Note: the PDK is modified. The flow below ran on ASAP7 with modified .lib files, in which the cells' delays, pin capacitances and power were randomly rescaled. The results are therefore not those of the original ASAP7. The other PDK files (.lef, .gds, wire RC) are unchanged.

$ cat src/rtl/rr_merge.sv
// Round-robin merge of N_MASTERS request/response channels onto one shared slave.
// Request word: bit 0 = valid, upper bits = payload. Response word: bit 0 = ready, upper = rdata.
module rr_merge #(
  parameter int unsigned N_MASTERS = 2,
  parameter int unsigned TIMEOUT   = 1024,
  parameter int unsigned REQ_W     = 17,
  parameter int unsigned RESP_W    = 9
) (
  input  logic                          clk,
  input  logic                          rst,
  input  logic [N_MASTERS*REQ_W-1:0]    m_req,
  output logic [N_MASTERS*RESP_W-1:0]   m_resp,
  output logic [REQ_W-1:0]              s_req,
  input  logic [RESP_W-1:0]             s_resp,
  output logic [N_MASTERS-1:0]          grant,
  output logic                          busy,
  output logic                          timeout
);

  localparam int unsigned PtrW = $clog2(N_MASTERS);
  localparam int unsigned CntW = $clog2(TIMEOUT);

  typedef enum logic {StIdle, StBusy} state_e;

  state_e               state_q, state_d;
  logic [PtrW-1:0]      ptr_q, ptr_d;
  logic [CntW-1:0]      cnt_q, cnt_d;
  logic [N_MASTERS-1:0] grant_q, grant_d;
  logic                 timeout_q, timeout_d;

  logic [N_MASTERS-1:0] valid;
  logic [PtrW-1:0]      pick, gidx, ptr_next;
  logic                 pick_found;
  int unsigned          idx;
  logic [REQ_W-1:0]     g_req;

  always_comb begin
    valid = '0;
    for (int unsigned i = 0; i < N_MASTERS; i++) begin
      valid[i] = m_req[i*REQ_W];
    end
  end

  // Round-robin search starting at ptr, wrapping modulo N_MASTERS.
  always_comb begin
    pick       = '0;
    pick_found = 1'b0;
    idx        = 0;
    for (int unsigned k = 0; k < N_MASTERS; k++) begin
      idx = (32'(ptr_q) + k) % N_MASTERS;
      if (!pick_found && valid[idx[PtrW-1:0]]) begin
        pick_found = 1'b1;
        pick       = idx[PtrW-1:0];
      end
    end
  end

  always_comb begin
    gidx = '0;
    for (int unsigned i = 0; i < N_MASTERS; i++) begin
      if (grant_q[i]) begin
        gidx = PtrW'(i);
      end
    end
  end

  assign ptr_next = (gidx == PtrW'(N_MASTERS - 1)) ? '0 : gidx + PtrW'(1);
  assign g_req    = m_req[gidx*REQ_W +: REQ_W];

  always_comb begin
    state_d   = state_q;
    ptr_d     = ptr_q;
    cnt_d     = cnt_q;
    grant_d   = grant_q;
    timeout_d = 1'b0;
    s_req     = '0;
    // rdata is broadcast; only the owner ever sees ready.
    for (int unsigned i = 0; i < N_MASTERS; i++) begin
      m_resp[i*RESP_W +: RESP_W] = {s_resp[RESP_W-1:1], 1'b0};
    end

    unique case (state_q)
      StIdle: begin
        cnt_d   = '0;
        grant_d = '0;
        if (pick_found) begin
          grant_d[pick] = 1'b1;
          state_d       = StBusy;
        end
      end
      StBusy: begin
        s_req                         = g_req;
        m_resp[gidx*RESP_W +: RESP_W] = s_resp;
        if (s_resp[0] || !g_req[0]) begin
          // Completion, or the owner withdrew its request.
          state_d = StIdle;
          ptr_d   = ptr_next;
          grant_d = '0;
          cnt_d   = '0;
        end else if (cnt_q == CntW'(TIMEOUT - 1)) begin
          s_req[0]                      = 1'b0;
          m_resp[gidx*RESP_W +: RESP_W] = RESP_W'(1);
          timeout_d                     = 1'b1;
          state_d                       = StIdle;
          ptr_d                         = ptr_next;
          grant_d                       = '0;
          cnt_d                         = '0;
        end else begin
          cnt_d = cnt_q + CntW'(1);
        end
      end
      default: state_d = StIdle;
    endcase
  end

  always_ff @(posedge clk) begin
    if (!rst) begin
      state_q   <= StIdle;
      ptr_q     <= '0;
      cnt_q     <= '0;
      grant_q   <= '0;
      timeout_q <= 1'b0;
    end else begin
      state_q   <= state_d;
      ptr_q     <= ptr_d;
      cnt_q     <= cnt_d;
      grant_q   <= grant_d;
      timeout_q <= timeout_d;
    end
  end

  assign grant   = grant_q;
  assign busy    = (state_q == StBusy);
  assign timeout = timeout_q;

endmodule

$ cat config.mk
export PLATFORM = asap7
export DESIGN_NAME = rr_merge
export DESIGN_NICKNAME = d
export VERILOG_FILES = /design/src/rtl/rr_merge.sv
export SDC_FILE = /design/constraint.sdc
export NUM_CORES = 1
export LEC_CHECK = 0
export BUFFER_PORTS_ARGS = -buffer_cell BUFx2_ASAP7_75t_R
export CAP_MARGIN = 20
export CORE_ASPECT_RATIO = 2
export CORE_MARGIN = 1.2
export CORE_UTILIZATION = 43
export CORNER = TC
export CTS_BUF_LIST = BUFx2_ASAP7_75t_R
export DETAILED_ROUTE_END_ITERATION = 7
export PLACE_DENSITY = 0.77
export SYNTH_ARGS = -nofsm -noshare
export SYNTH_HDL_FRONTEND = slang
export SYNTH_SLANG_ARGS = --single-unit
export TC_NLDM_LIB_FILES = /design/modified/asap7sc7p5t_AO_RVT_TT_nldm_211120.lib /design/modified/asap7sc7p5t_INVBUF_RVT_TT_nldm_220122.lib /design/modified/asap7sc7p5t_OA_RVT_TT_nldm_211120.lib /design/modified/asap7sc7p5t_SIMPLE_RVT_TT_nldm_211120.lib /design/modified/asap7sc7p5t_SEQ_RVT_TT_nldm_220123.lib
$ cat constraint.sdc
# times in ps, capacitances in fF
create_clock -name clk -period 220 [get_ports clk]
set_input_delay 11 -clock clk [delete_from_list [all_inputs] [get_ports clk]]
set_output_delay 11 -clock clk [all_outputs]
set_load 3 [all_outputs]
$ cat asap7_excerpts/config.mk
# Some lines of asap7/config.mk
# The design's config.mk overrides what is set with ?=.
export DONT_USE_CELLS          = *x1p*_ASAP7* *xp*_ASAP7*
export DONT_USE_CELLS          += SDF* ICG*
export IO_PLACER_H             ?= M4
export IO_PLACER_V             ?= M5
export PLACE_DENSITY ?= 0.60
export MIN_ROUTING_LAYER       ?= M2
export MIN_CLK_ROUTING_LAYER   ?= M4
export MAX_ROUTING_LAYER       ?= M7
$ cat asap7_excerpts/tech.lef
# Some lines of asap7/lef/asap7_tech_1x_201209.lef
LAYER M2
  TYPE ROUTING ;
  DIRECTION HORIZONTAL ;
  WIDTH 0.018 ;
  PITCH 0.045 0.036 ;
END M2
LAYER M3
  TYPE ROUTING ;
  DIRECTION VERTICAL ;
  PITCH 0.036 ;
  WIDTH 0.018 ;
END M3
LAYER M4
  TYPE ROUTING ;
  DIRECTION HORIZONTAL ;
  PITCH 0.048 ;
  WIDTH 0.024 ;
END M4
LAYER M5
  TYPE ROUTING ;
  DIRECTION VERTICAL ;
  PITCH 0.048 ;
  WIDTH 0.024 ;
END M5
LAYER M6
  TYPE ROUTING ;
  DIRECTION HORIZONTAL ;
  PITCH 0.064 ;
  WIDTH 0.032 ;
END M6
LAYER M7
  TYPE ROUTING ;
  DIRECTION VERTICAL ;
  PITCH 0.064 ;
  WIDTH 0.032 ;
  TYPE ROUTING ;
  DIRECTION VERTICAL ;
END M7
# Some lines of asap7/lef/asap7sc7p5t_28_R_1x_220121a.lef
SITE asap7sc7p5t
  CLASS CORE ;
  SIZE 0.054 BY 0.270 ;
END asap7sc7p5t
$ cat asap7_excerpts/setRC.tcl
# Some lines of asap7/setRC.tcl
# kohm/um and fF/um, for estimates until the routed wires are extracted.
set_layer_rc -layer M2 -resistance 4.62311E-02 -capacitance 1.84542E-01
set_layer_rc -layer M3 -resistance 3.63251E-02 -capacitance 1.53955E-01
set_layer_rc -layer M4 -resistance 2.03083E-02 -capacitance 1.89434E-01
set_layer_rc -layer M5 -resistance 1.93005E-02 -capacitance 1.71593E-01
set_layer_rc -layer M6 -resistance 1.18619E-02 -capacitance 1.76146E-01
set_layer_rc -layer M7 -resistance 1.25311E-02 -capacitance 1.47030E-01
set_wire_rc -signal -resistance 3.23151E-02 -capacitance 1.73323E-01
set_wire_rc -clock -resistance 5.13971E-02 -capacitance 1.44549E-01
$ cat asap7_excerpts/modified/cells.lib
/* Modified .lib (not the original ASAP7 values) */
/* Excerpt of the modified library that the flow read. It holds, for a selection of cell families,
   the type with the most instances after synthesis. Some cells of the worst setup path after layout
   are included. Delay tables are given for some arcs of that path, cut to the rows and columns near
   its slews and loads. The other tables are samples, cut to their first index points. All files
   have the units and conditions of the first. Everything else is left out. */
/* /design/modified/asap7sc7p5t_AO_RVT_TT_nldm_211120.lib (modified) */
library (asap7sc7p5t_AO_RVT_TT_nldm_211120) {
  delay_model : table_lookup;
  capacitive_load_unit (1,ff);
  leakage_power_unit : "1pW";
  time_unit : "1ps";
  voltage_unit : "1V";
  input_threshold_pct_fall : 50;
  input_threshold_pct_rise : 50;
  nom_voltage : 0.7;
  output_threshold_pct_fall : 50;
  output_threshold_pct_rise : 50;
  slew_lower_threshold_pct_fall : 10;
  slew_lower_threshold_pct_rise : 10;
  slew_upper_threshold_pct_fall : 90;
  slew_upper_threshold_pct_rise : 90;
  lu_table_template (delay_template_7x7_x1) {
    variable_1 : input_net_transition;
    variable_2 : total_output_net_capacitance;
  }
  power_lut_template (power_template_7x7_x1) {
    variable_1 : input_transition_time;
    variable_2 : total_output_net_capacitance;
  }
  cell (AO21x1_ASAP7_75t_R) {
    area : 0.08748;
    leakage_power () {
      value : 117.693;
    }
    pin (Y) {
      direction : output;
      function : "(A1 * A2) + (B)";
      timing () {
        related_pin : "A1";
        timing_sense : positive_unate;
        timing_type : combinational;
        cell_rise (delay_template_7x7_x1) {
          index_1 ("5, 10, 20");
          index_2 ("0.72, 1.44, 2.88");
          values ( \
            "19.5211, 23.3525, 30.3147", \
            "20.8182, 24.6478, 31.6036", \
            "23.2008, 27.0345, 34.0045" \
          );
        }
      }
      internal_power () {
        related_pin : "B";
        when : "(!A1 * !A2)";
        rise_power (power_template_7x7_x1) {
          index_1 ("5, 10");
          index_2 ("0.72, 1.44");
          values ( \
            "0.135436, 0.140869", \
            "0.129862, 0.134988" \
          );
        }
      }
    }
    pin (A1) {
      direction : input;
      capacitance : 0.45594;
    }
    pin (A2) {
      direction : input;
      capacitance : 0.467416;
    }
    pin (B) {
      direction : input;
      capacitance : 0.468004;
    }
  }
}
/* /design/modified/asap7sc7p5t_INVBUF_RVT_TT_nldm_220122.lib (modified) */
library (asap7sc7p5t_INVBUF_RVT_TT_nldm_211120) {
  lu_table_template (delay_template_7x7_x1) {
    variable_1 : input_net_transition;
    variable_2 : total_output_net_capacitance;
  }
  cell (BUFx3_ASAP7_75t_R) {
    area : 0.08748;
    leakage_power () {
      value : 116.643;
    }
    pin (Y) {
      direction : output;
      function : "A";
    }
    pin (A) {
      direction : input;
      capacitance : 0.484784;
    }
  }
  cell (BUFx6f_ASAP7_75t_R) {
    area : 0.1458;
    pin (Y) {
      direction : output;
      function : "A";
      timing () {
        related_pin : "A";
        timing_sense : positive_unate;
        timing_type : combinational;
        cell_fall (delay_template_7x7_x1) {
          index_1 ("5, 10");
          index_2 ("2.88, 5.76, 11.52");
          values ( \
            "14.5873, 16.656, 20.115", \
            "16.2709, 18.3413, 21.8073" \
          );
        }
      }
    }
    pin (A) {
      direction : input;
      capacitance : 0.92621;
    }
  }
  cell (INVx1_ASAP7_75t_R) {
    area : 0.04374;
    leakage_power () {
      value : 30.6953;
    }
    pin (Y) {
      direction : output;
      function : "!A";
      timing () {
        related_pin : "A";
        timing_sense : negative_unate;
        timing_type : combinational;
        cell_rise (delay_template_7x7_x1) {
          index_1 ("5, 10, 20");
          index_2 ("0.72, 1.44, 2.88");
          values ( \
            "7.59787, 10.8254, 17.1331", \
            "9.5693, 12.7775, 19.0442", \
            "12.7525, 16.7955, 23.2811" \
          );
        }
      }
    }
    pin (A) {
      direction : input;
      capacitance : 0.557935;
    }
  }
}
/* /design/modified/asap7sc7p5t_OA_RVT_TT_nldm_211120.lib (modified) */
library (asap7sc7p5t_OA_RVT_TT_nldm_211120) {
  lu_table_template (delay_template_7x7_x1) {
    variable_1 : input_net_transition;
    variable_2 : total_output_net_capacitance;
  }
  cell (OA211x2_ASAP7_75t_R) {
    area : 0.11664;
    leakage_power () {
      value : 85.5608;
    }
    pin (Y) {
      direction : output;
      function : "(A1 * B * C) + (A2 * B * C)";
      timing () {
        related_pin : "A1";
        timing_sense : positive_unate;
        timing_type : combinational;
        cell_rise (delay_template_7x7_x1) {
          index_1 ("5, 10");
          index_2 ("1.44, 2.88, 5.76");
          values ( \
            "25.5282, 29.5909, 36.374", \
            "26.8955, 30.9633, 37.7383" \
          );
        }
      }
    }
    pin (A1) {
      direction : input;
      capacitance : 0.351426;
    }
    pin (A2) {
      direction : input;
      capacitance : 0.372174;
    }
    pin (B) {
      direction : input;
      capacitance : 0.283545;
    }
    pin (C) {
      direction : input;
      capacitance : 0.291207;
    }
  }
}
/* /design/modified/asap7sc7p5t_SIMPLE_RVT_TT_nldm_211120.lib (modified) */
library (asap7sc7p5t_SIMPLE_RVT_TT_nldm_211120) {
  lu_table_template (delay_template_7x7_x1) {
    variable_1 : input_net_transition;
    variable_2 : total_output_net_capacitance;
  }
  power_lut_template (power_template_7x7_x1) {
    variable_1 : input_transition_time;
    variable_2 : total_output_net_capacitance;
  }
  cell (AND2x2_ASAP7_75t_R) {
    area : 0.08748;
    leakage_power () {
      value : 137.803;
    }
    pin (Y) {
      direction : output;
      function : "(A * B)";
      internal_power () {
        related_pin : "B";
        rise_power (power_template_7x7_x1) {
          index_1 ("5, 10, 20");
          index_2 ("1.44, 2.88");
          values ( \
            "0.175097, 0.183024", \
            "0.171715, 0.179555", \
            "0.165623, 0.170173" \
          );
        }
      }
    }
    pin (A) {
      direction : input;
      capacitance : 0.323828;
    }
    pin (B) {
      direction : input;
      capacitance : 0.352636;
    }
  }
  cell (AND2x4_ASAP7_75t_R) {
    area : 0.1458;
    pin (Y) {
      direction : output;
      function : "(A * B)";
      timing () {
        related_pin : "B";
        timing_sense : positive_unate;
        timing_type : combinational;
        cell_fall (delay_template_7x7_x1) {
          index_1 ("10, 20, 40, 80");
          index_2 ("2.88, 5.76, 11.52");
          values ( \
            "25.7395, 29.6939, 36.4826", \
            "30.425, 34.3709, 40.9701", \
            "38.5848, 42.6124, 49.4805", \
            "49.936, 54.3271, 61.4426" \
          );
        }
      }
    }
    pin (A) {
      direction : input;
      capacitance : 0.685289;
    }
    pin (B) {
      direction : input;
      capacitance : 0.660899;
    }
  }
  cell (NAND2x1_ASAP7_75t_R) {
    area : 0.08748;
    leakage_power () {
      value : 63.8648;
    }
    pin (Y) {
      direction : output;
      function : "(!A) + (!B)";
      timing () {
        related_pin : "A";
        timing_sense : negative_unate;
        timing_type : combinational;
        cell_rise (delay_template_7x7_x1) {
          index_1 ("5, 10, 20");
          index_2 ("0.72, 1.44, 2.88");
          values ( \
            "13.6978, 17.6105, 25.2421", \
            "15.9621, 20.0033, 27.6094", \
            "20.7909, 24.7559, 32.4563" \
          );
        }
      }
    }
    pin (A) {
      direction : input;
      capacitance : 1.00008;
    }
    pin (B) {
      direction : input;
      capacitance : 1.00023;
    }
  }
  cell (NOR3x1_ASAP7_75t_R) {
    area : 0.16038;
    leakage_power () {
      value : 50.5904;
    }
    pin (Y) {
      direction : output;
      function : "(!A * !B * !C)";
      timing () {
        related_pin : "A";
        timing_sense : negative_unate;
        timing_type : combinational;
        cell_rise (delay_template_7x7_x1) {
          index_1 ("5, 10");
          index_2 ("0.72, 1.44");
          values ( \
            "6.87251, 9.11332", \
            "7.88257, 10.1855" \
          );
        }
      }
    }
    pin (A) {
      direction : input;
      capacitance : 1.25005;
    }
    pin (B) {
      direction : input;
      capacitance : 1.2143;
    }
    pin (C) {
      direction : input;
      capacitance : 1.17344;
    }
  }
  cell (OR5x1_ASAP7_75t_R) {
    area : 0.11664;
    leakage_power () {
      value : 54.5437;
    }
    pin (Y) {
      direction : output;
      function : "(A) + (B) + (C) + (D) + (E)";
      timing () {
        related_pin : "B";
        timing_sense : positive_unate;
        timing_type : combinational;
        cell_fall (delay_template_7x7_x1) {
          index_1 ("10, 20, 40, 80");
          index_2 ("0.72, 1.44");
          values ( \
            "29.7686, 33.0396", \
            "31.2965, 34.5708", \
            "34.4565, 37.6853", \
            "40.0213, 43.3903" \
          );
        }
      }
    }
    pin (A) {
      direction : input;
      capacitance : 0.490828;
    }
    pin (B) {
      direction : input;
      capacitance : 0.446184;
    }
    pin (C) {
      direction : input;
      capacitance : 0.444606;
    }
    pin (D) {
      direction : input;
      capacitance : 0.445204;
    }
    pin (E) {
      direction : input;
      capacitance : 0.480647;
    }
  }
  cell (OR5x2_ASAP7_75t_R) {
    area : 0.13122;
    pin (Y) {
      direction : output;
      function : "(A) + (B) + (C) + (D) + (E)";
      timing () {
        related_pin : "B";
        timing_sense : positive_unate;
        timing_type : combinational;
        cell_fall (delay_template_7x7_x1) {
          index_1 ("5, 10, 20");
          index_2 ("5.76, 11.52");
          values ( \
            "45.9705, 55.2864", \
            "46.7618, 56.0892", \
            "48.3114, 57.6353" \
          );
        }
      }
    }
    pin (A) {
      direction : input;
      capacitance : 0.49125;
    }
    pin (B) {
      direction : input;
      capacitance : 0.446004;
    }
    pin (C) {
      direction : input;
      capacitance : 0.444252;
    }
    pin (D) {
      direction : input;
      capacitance : 0.445694;
    }
    pin (E) {
      direction : input;
      capacitance : 0.480883;
    }
  }
  cell (XOR2x2_ASAP7_75t_R) {
    area : 0.16038;
    leakage_power () {
      value : 177.078;
    }
    pin (Y) {
      direction : output;
      function : "(A * !B) + (!A * B)";
      timing () {
        related_pin : "A";
        timing_sense : positive_unate;
        timing_type : combinational;
        when : "!B";
        cell_rise (delay_template_7x7_x1) {
          index_1 ("5, 10, 20");
          index_2 ("1.44, 2.88, 5.76");
          values ( \
            "19.4857, 22.7904, 28.4541", \
            "20.5062, 23.8086, 29.4722", \
            "22.3982, 25.6853, 31.3291" \
          );
        }
      }
    }
    pin (A) {
      direction : input;
      capacitance : 0.73667;
    }
    pin (B) {
      direction : input;
      capacitance : 0.777625;
    }
  }
}
/* /design/modified/asap7sc7p5t_SEQ_RVT_TT_nldm_220123.lib (modified) */
library (asap7sc7p5t_SEQ_RVT_TT_nldm_220123) {
  lu_table_template (delay_template_7x7) {
    variable_1 : input_net_transition;
    variable_2 : total_output_net_capacitance;
  }
  power_lut_template (passive_power_template_7x1) {
    variable_1 : input_transition_time;
  }
  cell (DFFHQNx1_ASAP7_75t_R) {
    area : 0.2916;
    leakage_power () {
      value : 236.629;
    }
    pin (QN) {
      direction : output;
      function : "IQN";
      timing () {
        related_pin : "CLK";
        timing_sense : non_unate;
        timing_type : rising_edge;
        cell_fall (delay_template_7x7) {
          index_1 ("10, 20, 40");
          index_2 ("0.72, 1.44");
          values ( \
            "52.3202, 58.1268", \
            "55.9514, 61.7597", \
            "62.2092, 68.0085" \
          );
        }
      }
    }
    pin (CLK) {
      direction : input;
      capacitance : 0.351305;
      internal_power () {
        when : "(!D * !QN)";
        fall_power (passive_power_template_7x1) {
          index_1 ("5, 10, 20");
          values ( \
            "0.780418, 0.775751, 0.767728" \
          );
        }
      }
    }
    pin (D) {
      direction : input;
      capacitance : 0.413528;
    }
    ff (IQN,IQNN) {
      clocked_on : "CLK";
      next_state : "!D";
    }
  }
}
Results with the modified .lib:
After elaboration in Yosys (flattened, before gate mapping)
Cells that the tools add are included.
W data, S select, Z words.

word-level totals
  bits in registers = 15
  bits of input ports = 45
  output and inout bits = 39
  logic and storage cells = 65

cells by class
  add/sub/neg operators = 4
  $mul = 2
  order comparisons = 4
  equal/unequal tests = 2
  shift-type cells = 4
  muxes and demuxes = 34
  bitwise gates (word level) = 2
  reduce and logical (&&, ||, !) cells = 8

operator list
  kind                        number
  $mux W18                    3
  $bwmux W18                  2
  $neg A5 Y34                 1
  $shift A9 B34 Y18 const A   1
  $shiftx A34 B7 Y17          1
  $shiftx A9 B34 Y18          1
  $shiftx A9 B34 Y18 const A  1
  $mux W10                    2
  $pmux W10 S2                1
  $mux W1                     19
  $mux W17                    1
  $add A10 B1 Y10 const B     1
  $eq A10 B10 Y1 const B      1
  $lt A1 B2 Y1 const B        3
  $mul A1 B5 Y6 const B       1
  $mux W2                     3
  $mul A1 B4 Y5 const B       1
  $pmux W2 S2                 1
  $ne A3 B1 Y1 const B        1
  $reduce_or A3 Y1            1
  $add A1 B1 Y1 const B       2
  $logic_and A1 B1 Y1         2
  $logic_not A1 Y1            2
  $not A1 Y1                  2
  6 further kinds             6

Depth between registers and ports, before layout
  depth in word-level cells = 12
  gate-level depth with buffers = 7
  mapped depth without buffers = 4

Least setup slack after synthesis
Ideal clock, no wire load.

  path type = flip-flop to output port
  start = register cnt_q[0]
  end = output port m_resp[10]
  arrival time = 234.3 ps
  data required time = 209.0 ps
  path slack = -25.3 ps
  stages on the path, launching flop included = 8
  path buffers = 3
  cell sequence = DFFHQNx1 > OR5x1 > BUFx6f > OR3x1 > BUFx6f > OR5x1 > BUFx6f > AND2x4

on the way
  word-level cells in the longest chain between the ends = 4

ends and longest elaborated chain
  item                    line  text
  from (decl)             27    logic [CntW-1:0] cnt_q, cnt_d;
  from (signal assigned)  126   cnt_q <= cnt_d;
  $eq A10 B10 Y1          100   end else if (cnt_q == CntW'(TIMEOUT - 1)) begin
  $mux W18                100
  $mux W18                94    if (s_resp[0] || !g_req[0]) begin
  $mux W18                82    unique case (state_q)
  to (decl)               12    output logic [N_MASTERS*RESP_W-1:0] m_resp,

Every way passes these cells.

Worst setup path in the final report
  start = register cnt_q[0]
  end = output port m_resp[4]

Same word-level chain as after synthesis.

The excerpt's cells in the synthesized netlist
cells by type
  library cell      number  total area (µm²)
  AND2x2            36      3.149
  AO21x1            18      1.575
  AND2x4            16      2.333
  DFFHQNx1          15      4.374
  BUFx3             11      0.962
  INVx1             7       0.306
  NAND2x1           6       0.525
  BUFx6f            4       0.583
  OR5x1             4       0.467
  XOR2x2            2       0.321
  OA211x2           2       0.233
  NOR3x1            1       0.160
  other types (17)  43      4.170
  total             165     19.158

Slew, load and delay along the final worst setup path
Loads are pin plus wire capacitance. Wire resistance can move a delay away from a plain table lookup.

start of the path
  path type = flip-flop to output port
  clock arrival at the launching flip-flop = 37.6 ps

arcs
  library cell  arc        transitions   wire delay to the input (ps)  slew at the input (ps)  load capacitance (fF)  arc delay (ps)
  DFFHQNx1      CLK to QN  rise to fall  0.0                           23.0                    1.40                   62.3
  OR5x1         B to Y     fall to fall  0.2                           27.3                    1.34                   35.2
  OR3x1         C to Y     fall to fall  0.1                           15.1                    1.62                   24.8
  OR5x2         B to Y     fall to fall  0.1                           13.3                    6.15                   47.7
  AND2x4        B to Y     fall to fall  0.3                           27.6                    1.20                   31.2
  BUFx6f        A to Y     fall to fall  0.1                           9.3                     3.28                   16.2

at the end point
  arrival time = 256.3 ps
  data required time = 209.0 ps
  path slack = -47.3 ps

Results with the modified .lib:
==> flow_summary.toml <==
[status]
status = "finished with violations"
violations = "setup timing"

[pwr]
swShare_pct = 22.1
power_leakage_nw = 26.2
pwr-share-clk_pct = 14.6
power_density_nw_per_um2 = 9120
p_int_mw = 0.229
p_total_mw = 0.294
p_comb_share_pct = 46.6
pwr-share-seq_pct = 38.7
ir_drop_mv = 3.13
p_switching_mw = 0.0649

[route]
detail_route.first_pass.iterations = 2
dr.first_iter.drc_count = 46
post-route-drc-count = 0
wl_per_cell_um = 1.80
drtAntennaViolNets = 0
via_per_inst = 5.62
via_count = 1848
postRouteWirelength_um = 593

[run]
cap_violations = 0

[placement]
dp_hpwl_um = 429
portBuffers = 83
globalplace.congestion = 0.469
place_inst = 309

[sta]
final_hold_viol_count = 0
slew_violations = 0
max_slew.worst_pin.slew_ps = 45.1
fin_crit_sh_pct = 121
tns_ps = -1698
whs_ps = 14.3
setup-violations-final = 50
min_period_ps = 267
fin_ws_ps = -47.3
fin_skew_ps = 3.08
rsz0062_at_grt = "yes"
relSlewSlack_pct = 85.9
max_freq_ghz = 3.74

[layout]
stdcell_count = 329
num_antenna_cells = 0
area_growth_pct = 68.2
drive_above_1_share_pct = 71.6
final_nets = 307

[floorplanning]
die-area_um2 = 84.3
initial_core_util_pct = 44.9
core-area_um2 = 42.6
num_rows = 34
ios = 84
dieHeight_um = 11.8
die_width_um = 7.12

[yosys]
synth_ff_type = "DFFHQNx1"
netlist_instances = 165
yosys-top-cells-area = "DFFHQNx1 (23%), AND2x2 (16%), AND2x4 (12%)"
netlist_area_um2 = 19.2
yosysTopAreaCellShare_pct = 22.8
synth_cell_types = 29
synth_seq_cells = 15
async_reset_ff_share_pct = 0
syn_avg_cell_area_um2 = 0.116
ys_seq_area_share_pct = 22.8
post-synth-top-count-cell = "AND2x2"
synth_fp_nets = 210
synth_common_cells = "AND2x2 (36), AO21x1 (18), AND2x4 (16)"
yosys_warnings = 1
synth_top_area_cell = "DFFHQNx1"

[clock_network]
cts_tree = "built"
clock_latency_ps = 38
cts_htree_levels = 1
cts_made_buffers = 3
cts.sinks = 15
path_clk_slew_ps = 23
cts_buffer_depth = 2
clockRootBuffer = "BUFx2"

[setup_path]
worstSetupPathType = "reg2out"
worstSetupStartpointType = "flip-flop"
cp-end-kind = "output port"
cp.required_ps = 209
worstPathArrival_ps = 256
worstPathMaxFanout = 8

[hold_path]
hp-class = "in2reg"

[grt]
first_global_vias = 1732
grt_usage_pct = 8.32
overflow = 0
grt_max_degree = 22
grt_pass1_wl_um = 881
==> routing by layer <==
metal | GRT usage, % | part of all wire, % | wire length, um | vias up
M3 | 18.9 | 52 | 306 | 128
M2 | 15.2 | 32 | 188 | 947
M4 | 2.54 | 8.8 | 52 | 48
M7 | 0 | 0 | 0 | -
M1 | - | - | - | 725
M5 | 3.14 | 7.6 | 45 | 0
M6 | 0 | 0 | 0 | 0
==> critical path, cell delays in order (launching register included) <==
cell and delay [ps]:
DFFHQNx1 62, OR5x1 35, OR3x1 25, OR5x2 48
AND2x4 31, BUFx6f 16
==> through the flow <==
stage | worst slack (ps) | util, % | area (um2)
2_1_floorplan | -25.2 | - | 19.3
3_3_place_gp | -18.1 | 62.6 | 26.7
3_5_place_dp | -20.5 | 62.6 | 26.7
4_1_cts | -50.6 | 73.4 | 31.3
5_1_grt | -55.5 | 75.6 | 32.2
6_report | -47.3 | 75.6 | 32.2
==> power by group through the flow <==
| stage | registers (mW) | logic [mW] | clock network (mW) |
|---|---|---|---|
| 2_1_floorplan | 0.118 | 0.0618 | 0 |
| 3_3_place_gp | 0.118 | 0.0995 | 0 |
| 3_5_place_dp | 0.118 | 0.100 | 0 |
| 4_1_cts | 0.114 | 0.134 | 0.0440 |
| 5_1_grt | 0.114 | 0.141 | 0.0469 |
| 6_report | 0.114 | 0.137 | 0.0430 |
==> layout by cell type (no fill, tap or decap) <==
master / instances
BUFx2: 52
BUFx6f: 40
AND2x4: 34
BUFx3: 29
AO21x1: 18
AND2x2: 18
DFFHQNx1: 15
AND3x1: 13
INVx1: 7
NAND2x1: 6
OR3x1: 4
INVx2: 2
OR5x1: 2
OR5x2: 2
OA211x2: 2
XOR2x2: 2
OAI21x1: 2
OR4x1: 1
NOR2x1: 1
NOR3x2: 1
AO21x2: 1
AND4x1: 1
OR2x4: 1
AND4x2: 1
AO22x1: 1
OR4x2: 1
AO31x2: 1
NAND3x1: 1
AOI221x1: 1
AO32x1: 1
==> path summary, 6_finish.rpt <==
path	startpoint	cells after the start	slack, ps	endpoint
worst max-delay path	cnt_q[0]	5	-47	m_resp[4]
worst min-delay path	rst	3	14	busy
worst max register to register	grant[1]	5	-29	cnt_q[6]
worst min register to register	ptr_q	1	72	ptr_q
==> registers in the layout (all words and copies together), names as in the netlist <==
signal and cells:
busy 1, timeout 1, ptr_q 1, cnt_q 10, grant 2
==> layout make-up <==
| cell class | count | area (um2) |
|---|---|---|
| Tap cell | 68 | 1.98 |
| Multi-Input combinational cell | 116 | 13.3 |
| Clock inverter | 1 | 0.0583 |
| Fill cell | 190 | 10.4 |
| Sequential cell | 15 | 4.37 |
| Clock buffer | 3 | 0.219 |
| Inverter | 8 | 0.365 |
| Timing Repair Buffer | 118 | 11.9 |
==> cell families after synthesis <==
kind of cell	Yosys count	synth area share (%)
AND/OR/NAND/NOR	87	46.6
buffers and inverters	34	14.2
AO/OA/AOI/OAI	27	14.8
flip-flops	15	22.8
XOR/XNOR	2	1.67
==> timing repair <==
| action | 4_1_cts | 5_1_grt |
|---|---|---|
| gates resized for setup | 106 | 13 |
| setup buffers | 9 | 4 |
| hold endpoints to repair | 2 | 0 |
| pin swaps | 37 | 30 |
| endpoints found under the setup margin | 46 | 50 |
| gates cloned | 3 | 0 |
| hold buffers | 1 | 0 |
Note: power is estimated with default switching activity, not from simulation.
